==> src/rtl/tmr_vote_ctrl.sv <==
`default_nettype none
// ============================================================================
// Module   : tmr_vote_ctrl
// Brief    : Collects three redundant channels, votes them, tracks faulty ones.
// Revision : 1.0  initial release
// ============================================================================
module tmr_vote_ctrl #(
  parameter int W       = 8,
  parameter int TIMEOUT = 15,
  parameter int ERR_MAX = 3
) (
  input  logic           clk,
  input  logic           rst,
  input  logic [2:0]     in_valid,
  input  logic [3*W-1:0] in_data,
  output logic [2:0]     in_ready,
  output logic           out_valid,
  output logic [W-1:0]   out_data,
  input  logic           out_ready,
  output logic           out_degraded,
  output logic           out_err,
  output logic [2:0]     fault,
  input  logic           clear_fault
);

  localparam int c_tmo_w = $clog2(TIMEOUT + 1);
  localparam int c_err_w = $clog2(ERR_MAX + 1);
  localparam logic [c_tmo_w-1:0] c_tmo_last = c_tmo_w'(TIMEOUT - 1);
  localparam logic [c_err_w-1:0] c_err_max  = c_err_w'(ERR_MAX);

  typedef enum logic [1:0] {
    COLLECT = 2'd0,
    VOTE    = 2'd1,
    OUTPUT  = 2'd2
  } state_t;

  state_t                    r_state;
  logic [2:0]                r_cap;
  logic [W-1:0]              r_data [3];
  logic [c_tmo_w-1:0]        r_tmo;
  logic [2:0][c_err_w-1:0]   r_err_cnt;
  logic [2:0]                r_fault;
  logic                      r_out_valid;
  logic [W-1:0]              r_out_data;
  logic                      r_out_deg;
  logic                      r_out_err;

  logic [2:0]                w_take;
  logic [2:0]                w_cap_nx;
  logic                      w_all_in;
  logic                      w_timeout;
  logic [W-1:0]              w_vote_data;
  logic                      w_vote_deg;
  logic                      w_vote_err;
  logic [2:0][c_err_w-1:0]   w_err_inc;
  logic [2:0][c_err_w-1:0]   w_err_nx;
  logic [2:0]                w_fault_hit;

  assign in_ready     = (r_state == COLLECT && !rst) ? (~r_cap & ~r_fault) : 3'b000;
  assign w_take       = in_valid & in_ready;
  assign w_cap_nx     = r_cap | w_take;
  // An all-faulty set has no healthy channel, so it must never satisfy "all in".
  assign w_all_in     = (w_cap_nx != 3'b000) && ((~r_fault & ~w_cap_nx) == 3'b000);
  assign w_timeout    = (r_cap != 3'b000) && (r_tmo == c_tmo_last);

  assign out_valid    = r_out_valid;
  assign out_data     = r_out_data;
  assign out_degraded = r_out_deg;
  assign out_err      = r_out_err;
  assign fault        = r_fault;

  always_comb begin
    w_vote_data = '0;
    w_vote_deg  = 1'b0;
    w_vote_err  = 1'b0;
    case (r_cap)
      3'b111: w_vote_data = (r_data[0] & r_data[1]) | (r_data[0] & r_data[2]) |
                            (r_data[1] & r_data[2]);
      3'b011: begin
        w_vote_data = r_data[0];
        w_vote_deg  = 1'b1;
        w_vote_err  = (r_data[0] != r_data[1]);
      end
      3'b101: begin
        w_vote_data = r_data[0];
        w_vote_deg  = 1'b1;
        w_vote_err  = (r_data[0] != r_data[2]);
      end
      3'b110: begin
        w_vote_data = r_data[1];
        w_vote_deg  = 1'b1;
        w_vote_err  = (r_data[1] != r_data[2]);
      end
      3'b001: begin
        w_vote_data = r_data[0];
        w_vote_deg  = 1'b1;
      end
      3'b010: begin
        w_vote_data = r_data[1];
        w_vote_deg  = 1'b1;
      end
      3'b100: begin
        w_vote_data = r_data[2];
        w_vote_deg  = 1'b1;
      end
      default: ;
    endcase
  end

  // Two-operand votes leave participant counters untouched, agree or not.
  always_comb begin
    for (int i = 0; i < 3; i++) begin
      w_fault_hit[i] = (r_err_cnt[i] == c_err_max);
      w_err_inc[i]   = w_fault_hit[i] ? r_err_cnt[i] : r_err_cnt[i] + 1'b1;
      w_err_nx[i]    = r_err_cnt[i];
      if (!r_cap[i]) begin
        if (!r_fault[i]) w_err_nx[i] = w_err_inc[i];
      end else if (r_cap == 3'b111) begin
        w_err_nx[i] = (r_data[i] != w_vote_data) ? w_err_inc[i] : '0;
      end
    end
  end

  always_ff @(posedge clk) begin
    if (rst) begin
      r_state     <= COLLECT;
      r_cap       <= 3'b000;
      r_tmo       <= '0;
      r_out_valid <= 1'b0;
      r_out_data  <= '0;
      r_out_deg   <= 1'b0;
      r_out_err   <= 1'b0;
    end else begin
      case (r_state)
        COLLECT: begin
          for (int i = 0; i < 3; i++) begin
            if (w_take[i]) r_data[i] <= in_data[i*W +: W];
          end
          r_cap <= w_cap_nx;
          if (r_cap != 3'b000) r_tmo <= r_tmo + 1'b1;
          if (w_all_in || w_timeout) r_state <= VOTE;
        end
        VOTE: begin
          r_out_valid <= 1'b1;
          r_out_data  <= w_vote_data;
          r_out_deg   <= w_vote_deg;
          r_out_err   <= w_vote_err;
          r_state     <= OUTPUT;
        end
        OUTPUT: begin
          if (out_ready) begin
            r_out_valid <= 1'b0;
            r_cap       <= 3'b000;
            r_tmo       <= '0;
            r_state     <= COLLECT;
          end
        end
        default: r_state <= COLLECT;
      endcase
    end
  end

  always_ff @(posedge clk) begin
    if (rst || clear_fault) begin
      r_err_cnt <= '0;
      r_fault   <= 3'b000;
    end else begin
      if (r_state == VOTE) r_err_cnt <= w_err_nx;
      r_fault <= r_fault | w_fault_hit;
    end
  end

endmodule
`default_nettype wire

==> config.mk <==
export PLATFORM = asap7
export DESIGN_NAME = tmr_vote_ctrl
export DESIGN_NICKNAME = d
export VERILOG_FILES = /design/src/rtl/tmr_vote_ctrl.sv
export SDC_FILE = /design/constraint.sdc
export NUM_CORES = 1
export LEC_CHECK = 0
export ABC_AREA = 1
export BUFFER_PORTS_ARGS = -buffer_cell BUFx3_ASAP7_75t_R
export CORE_MARGIN = 2
export CORE_UTILIZATION = 40
export CORNER = WC
export DETAILED_ROUTE_END_ITERATION = 16
export GPL_TIMING_DRIVEN = 0
export PLACE_DENSITY = 0.63
export SLEW_MARGIN = 10
export SYNTH_ARGS = -nofsm -noshare
export SYNTH_HDL_FRONTEND = slang
export SYNTH_SLANG_ARGS = --single-unit
==> constraint.sdc <==
# times in ps, capacitances in fF
create_clock -name clk -period 930 [get_ports clk]
set_clock_uncertainty 10 [all_clocks]
set_input_delay 93 -clock clk [delete_from_list [all_inputs] [get_ports clk]]
set_output_delay 93 -clock clk [all_outputs]
set_load 10 [all_outputs]
* Yosys cells after proc, flatten, opt, wreduce, memory -nomap -nowiden
Memory sizes are Yosys's and may differ from the RTL's.
Index checks and enable logic that the tools add are counted.
** Storage, ports and cells
- RAM bits :: 24
- Memories :: 1
- Bits in latches :: 0
- Output and inout port bits :: 17
- ROM bits :: 0
- Word-level logic and storage cells :: 120
- Input port bits :: 31
- Bits in registers :: 29
** Memories
- r_data :: words 3, bits a word 8, rd ports 3, clocked after memory_dff 0, write ports 3, line 39 : logic [W-1:0] r_data [3];
** Cells by class
- Shifts and indexed selects :: 0
- Add/subtract/negate cells :: 4
- Reductions and logical operators :: 22
- $lt $le $gt $ge :: 0
- Multiply operators :: 0
- Mux-type cells :: 41
- Bitwise logic cells :: 13
- Eq/ne operators :: 28
- Div/mod/pow operators :: 0
** Operator list (count)
- $ne A8 B8 Y1 :: 6
- $mux W2 :: 17
- $pmux W8 S4 :: 1
- $and A8 B8 Y8 :: 3
- $or A8 B8 Y8 :: 2
- $mux W1 :: 14
- $eq A3 B3 Y1 const B :: 4
- $reduce_and A3 Y1 :: 4
- $ne A2 B1 Y1 const B :: 5
- $and A3 B3 Y3 :: 3
- $not A3 Y3 :: 3
- $eq A2 B2 Y1 const B :: 4
- $mux W4 :: 2
- $ne A2 B2 Y1 const B :: 4
- $pmux W4 S2 :: 1
- $add A2 B1 Y2 const B :: 3
- $eq A3 B2 Y1 const B :: 2
- $mux W3 :: 2
- $or A3 B3 Y3 :: 2
- $pmux W2 S3 :: 1
- $pmux W3 S2 :: 1
- $reduce_and A2 Y1 :: 3
- $reduce_bool A3 Y1 :: 2
- $reduce_or A6 Y1 :: 1
- 14 further kinds :: 18

* Longest topological paths before layout
- Depth in word-level cells :: 12
- Gate-level depth with buffers :: 12
- Mapped depth without buffers :: 11

* Worst setup path before layout
Ideal clock, no wire load.
- Path kind :: input -> register
- From :: in rst
- To :: reg r_state[0]
- Arrival time :: 428.6 ps
- Cell stages on the path :: 9
- Data required time :: 890.1 ps
- Slack :: 461.4 ps
- Cell sequence :: INVx3 AND3x1 INVx2 NOR2x2 NAND2x1 AND2x2 AO21x1 AO21x1 AOI21x1
** On the way
- Longest elaborated chain between the ends :: 12
- Elaborated cells on any way between the ends :: 13
- Classes of those cells :: eq/ne: 1; mux: 1; bitwise: 4; reduce/logical: 7
** RTL lines
- from (decl) :: line 13 : input logic rst,
- $logic_not A1 Y1 * :: line 59 : assign in_ready = (r_state == COLLECT && !rst) ? (~r_cap & ~r_fault) : 3'b000;
- $logic_and A1 B1 Y1 * :: line 59
- $mux W3 * :: line 59
- named net in_ready[0] :: line 16 : output logic [2:0] in_ready,
- $and A3 B3 Y3 * :: line 60 : assign w_take = in_valid & in_ready;
- $or A3 B3 Y3 * :: line 61 : assign w_cap_nx = r_cap | w_take;
- $not A3 Y3 :: line 63 : assign w_all_in = (w_cap_nx != 3'b000) && ((~r_fault & ~w_cap_nx) == 3'b000);
- $and A3 B3 Y3 :: line 63
- $logic_not A3 Y1 :: line 63
- $logic_and A1 B1 Y1 * :: line 63
- $logic_or A1 B1 Y1 * :: line 141 : if (w_all_in || w_timeout) r_state <= VOTE;
- $ne A2 B1 Y1 (no source line) *
- $reduce_and A2 Y1 (no source line) *
- to (signal assigned) :: line 141
- to (signal assigned) :: line 148 : r_state <= OUTPUT;
- to (signal assigned) :: line 155 : r_state <= COLLECT;
- to (decl) :: line 37 : state_t r_state;
Mark *: on every way through the listed nets, which the timed path passes. The rest lies on a longest branch.
A chain may end at the register's enable or synchronous reset.

* Worst setup path after layout
- From :: reg r_cap[1]
- To :: reg r_err_cnt[1] (netlist name)
** On the way
- Longest elaborated chain between the ends :: 7
- Elaborated cells on any way between the ends :: 16
- Classes of those cells :: eq/ne: 9; mux: 4; reduce/logical: 3
** RTL lines
- from (decl) :: line 38 : logic [2:0] r_cap;
- from (signal assigned) :: line 139 : r_cap <= w_cap_nx;
- $eq A3 B3 Y1, or another cell as far along :: line 76 : case (r_cap)
- $reduce_or A3 Y1 (no source line) or $reduce_or A2 Y1 (tied branches)
- $pmux W8 S4 :: line 76
- $ne A8 B8 Y1 :: line 119 : w_err_nx[i] = (r_data[i] != w_vote_data) ? w_err_inc[i] : '0;
- $mux W2 :: line 119
- $mux W2 :: line 118 : end else if (r_cap == 3'b111) begin
- $mux W2 :: line 116 : if (!r_cap[i]) begin
- to (signal assigned) :: line 168 : if (r_state == VOTE) r_err_cnt <= w_err_nx;
- to (decl) :: line 41 : logic [2:0][c_err_w-1:0] r_err_cnt;
Several ways; a longest one is shown, not always the timed one. The select of a mux whose other input is x is not followed.

==> PnR_summary.wiki <==
{| class="wikitable"
! Metric !! Value
|-
| Worst setup SP type || flip-flop
|-
| Post-detail-place hpwl || between 1 and 1.5 mm
|-
| Syn avg cell area || 0.1217 um2
|-
| Number of nets still failing antenna checks after routing || 0
|-
| Number of distinct library cells after synthesis || 36
|-
| Min Clock Period, post-route || between 500 and 600 ps
|-
| DRC || 0
|-
| Fraction of final layout cells sized beyond drive strength 1 || about a third
|-
| Share of synthesized cell area in full adder, half adder and majority cells || 0%
|-
| Largest net degree at the start of global routing || 19
|-
| Relative area change from synthesis to final layout || 13.39%
|-
| Tightest Pin Transition || between 150 and 200 ps
|-
| Switching component of the power || around 0.13 mW
|-
| Final setup violation count || 0
|-
| Sum of overflow across all layers after global routing || 0
|-
| Die boundary width || about 16 um
|-
| Reg clk slew, reported paths || ~52 ps
|-
| Part of the cycle the worst path needs || around 56%
|-
| Depth of the worst hold-timing path || 2
|-
| Critical Path Fanout Max || 10
|-
| RD Place Congestion || around 0.6
|-
| Clock network fraction of design power || 12.4%
|-
| Relative slew slack || between 50% and 60%
|-
| Sequential area share after synthesis || a little over a quarter
|-
| Number of levels in the clock H-tree || 2
|-
| Simple-Gate Fraction of Synth Area || around a third
|-
| Via count of the first global-routing pass || around 3,700
|-
| Total Routed Length || about 1.3 mm
|-
| Root buffer cell || BUFx4_ASAP7_75t_R
|-
| Main area contributors after synthesis || DFFHQNx1_ASAP7_75t_R (27%), NOR2x1_ASAP7_75t_R (8.1%), AO21x1_ASAP7_75t_R (7.7%), OA21x2_ASAP7_75t_R (6.8%), NAND2x1_ASAP7_75t_R (6.6%)
|-
| Register bit total from synthesis || 53
|-
| XOR/XNOR share of the synthesized area || approximately 5.4%
|-
| Total CTS buffers || 5
|-
| Count of final max-slew check failures || 0
|-
| Antenna fix cells || 0
|-
| CP delay by family, top || compound AO/OA/AOI/OAI gates
|-
| Number of failing hold endpoints at the final stage || 0
|-
| Wire length of the first global-routing pass || between 1.5 and 2 mm
|-
| Biggest area consumer among synthesized cells || DFFHQNx1_ASAP7_75t_R
|-
| Vert. Die Dim || 15.93 um
|-
| Number of cells on the worst reg-to-reg path || 11
|-
| Die area || around 250 um2
|-
| Iteration-0 DRC count of the detailed router || 47
|-
| First-pass DRT Iterations || 3
|-
| Net count reported at finish || between 500 and 600
|-
| Buffers plus inverters on the worst setup path || 2
|-
| Power per unit of standard cell area || 4616 nW/um2
|-
| Count of cells resized by post-cts repair || 0
|-
| Total Routing Usage GR || 6.292%
|-
| Gate power share || about three fifths
|-
| Share of the synthesized area in compound gates (AO/OA/AOI/OAI) || between 20% and 30%
|-
| Number of standard cells after synthesis || 468
|-
| Clock network latency to the later pin of the worst-skew pair || approximately 92 ps
|-
| Number of cells on the critical path || 11
|-
| Total leakage power || about 780 nW
|-
| Buffer count from post-CTS setup fixing || 0
|-
| Synth warnings || 2
|-
| Initial core utilization || about two fifths
|-
| Slowest cell on crit path || DFFHQNx1_ASAP7_75t_R
|-
| Dominant combinational cell family by area after synthesis || simple AND/OR/NAND/NOR gates
|-
| Worst Setup End Kind || flip-flop
|-
| Longest Clk Path Bufs || 2
|-
| Clock tree from TritonCTS || done
|-
| Sinks on the clock net || between 50 and 60
|-
| Outcome || complete, no violations
|-
| Max-cap violations || 0
|-
| Port-buffer cells || 45
|-
| Peak ir drop on the vdd network || ~0.0014 V
|-
| Cell-by-cell trace of the critical path || BUFx12f, BUFx12f, OAI21x1, NOR2x1, AOI21x1, OAI21x1, XOR2x2, NOR2x1, NAND2x1, OAI21x1, NOR2x1
|-
| IO Pins || 48
|-
| Routed length per placed instance || between 2 and 2.5 um
|-
| Unrepaired setup endpoints after global routing || no
|-
| Critical path arrival || between 500 and 600 ps
|-
| Post-synth top flop || DFFHQNx1_ASAP7_75t_R
|-
| Num rows || 43
|-
| Setup TNS || 0 ps
|-
| Hold buffer count at CTS || 0
|-
| Critical Path RT || 989 ps
|-
| Post-synth design cell area || roughly 57 um2
|-
| Power after layout || 0.2981 mW
|-
| Post-DR vias/cell || 6.614
|-
| Max Fclk || around 1.9 GHz
|-
| Class of the most critical setup path || flip-flop to flip-flop
|-
| Cell types with the highest counts after synthesis || DFFHQNx1_ASAP7_75t_R (53), NOR2x1_ASAP7_75t_R (53), INVx1_ASAP7_75t_R (51)
|-
| Placeable core region || between 100 and 150 um2
|-
| Net switching fraction of the power || a little over two fifths
|-
| Internal cell power || between 0.15 and 0.2 mW
|-
| Largest stage delay on the critical path || slightly below 100 ps
|-
| Reg power frac || roughly 29%
|-
| Syn nets || around 500
|-
| Share of the synthesized area in the top cell type || a little over a quarter
|-
| Via count || 4,015
|-
| Async S/R FF share, synth || 0%
|-
| Class of the tightest hold or removal check || input pin to flip-flop
|}
[through the flow]
| step | worst slack (ps) | util, % | cell area (um2) | hold slack (ps) | instances |
|---|---|---|---|---|---|
| floorplan | 461.4 | - | 56.95 | 84.94 | 468 |
| global placement | 412.5 | 45.96 | 63.39 | 89.47 | 599 |
| detailed placement | 412.0 | 45.96 | 63.39 | 90.50 | 599 |
| CTS | 416.2 | 46.82 | 64.57 | 18.19 | 607 |
| global route | 394.9 | 46.82 | 64.57 | 14.85 | 607 |
| finish | 413.0 | 46.82 | 64.57 | 19.82 | 607 |
[worst register-to-register path, stage delays in order, from the launching register on]
cell and delay [ps]:
DFFHQNx1_ASAP7_75t_R 99, BUFx12f_ASAP7_75t_R 39, BUFx12f_ASAP7_75t_R 32, OAI21x1_ASAP7_75t_R 44, NOR2x1_ASAP7_75t_R 32, AOI21x1_ASAP7_75t_R 41
OAI21x1_ASAP7_75t_R 45, XOR2x2_ASAP7_75t_R 61, NOR2x1_ASAP7_75t_R 16, NAND2x1_ASAP7_75t_R 25, OAI21x1_ASAP7_75t_R 28, NOR2x1_ASAP7_75t_R 23
[cell type report]
cell class	instances	area, um2
inverter	57	2.741
timing repair buffer	45	3.937
multi-input combinational	333	36.28
clock buffer	6	0.9477
sequential	53	15.45
fill	739	73.35
buffer	25	2.479
clock inverter	2	0.2333
tap	86	2.508
[power by group through the flow]
| stage | registers (mW) | clock network [mW] | logic [mW] |
|---|---|---|---|
| CTS | 0.0872 | 0.0376 | 0.174 |
| global route | 0.0882 | 0.0390 | 0.182 |
| global placement | 0.0896 | 0 | 0.172 |
| detailed placement | 0.0897 | 0 | 0.173 |
| floorplan | 0.0883 | 0 | 0.151 |
| finish | 0.0872 | 0.0371 | 0.174 |
[flip-flops by register name, summed over array words and instances, names as in the netlist]
| signal | count |
|---|---|
| out_err | 1 |
| r_data | 24 |
| out_data | 8 |
| r_err_cnt | 6 |
| out_degraded | 1 |
| fault | 3 |
| r_state | 2 |
| r_tmo | 4 |
| out_valid | 1 |
| r_cap | 3 |
[routing by layer]
| metal | up-vias | GRT usage, % | routed length [um] |
|---|---|---|---|
| M7 | - | 0 | 0 |
| M6 | 0 | 0 | 0 |
| M5 | 0 | 1.285 | 32 |
| M4 | 23 | 2.487 | 113 |
| M3 | 171 | 11.83 | 587 |
| M2 | 2191 | 15.02 | 548 |
| M1 | 1630 | - | - |
[final timing paths]
| check | startpoint | slack [ps] | to |
|---|---|---|---|
| min reg2reg | out_err | 90 | out_err |
| max reg2reg | r_cap[1] | 413 | r_err_cnt[1] |
| min | in_data[9] | 20 | r_data[0][9] |
| max | r_cap[1] | 413 | r_err_cnt[1] |
[logic make-up (layout without fill, tap and decap cells)]
group,Yosys count,after routing
and+or+nand+nor,176,176
xor gates and xnor gates,19,19
AOI/OAI and AO/OA,138,138
DFF,53,53
buffers and inverters,82,135
[cells in the final DEF, fill, tap and decap left out, drive strengths merged]
master,n
OAI22,5
AO21,50
OA21,38
BUF,76
INV,59
AO22,2
AND3,27
NOR3,6
OR4,1
DFFHQN,53
AOI211,1
AOI21,9
OAI21,27
OR5,1
NAND3,21
NAND2,51
OR2,1
AO31,1
XOR2,19
OA211,2
NOR2,58
AOI22,3
AND2,10
Note: power is estimated with default switching activity, not from simulation.
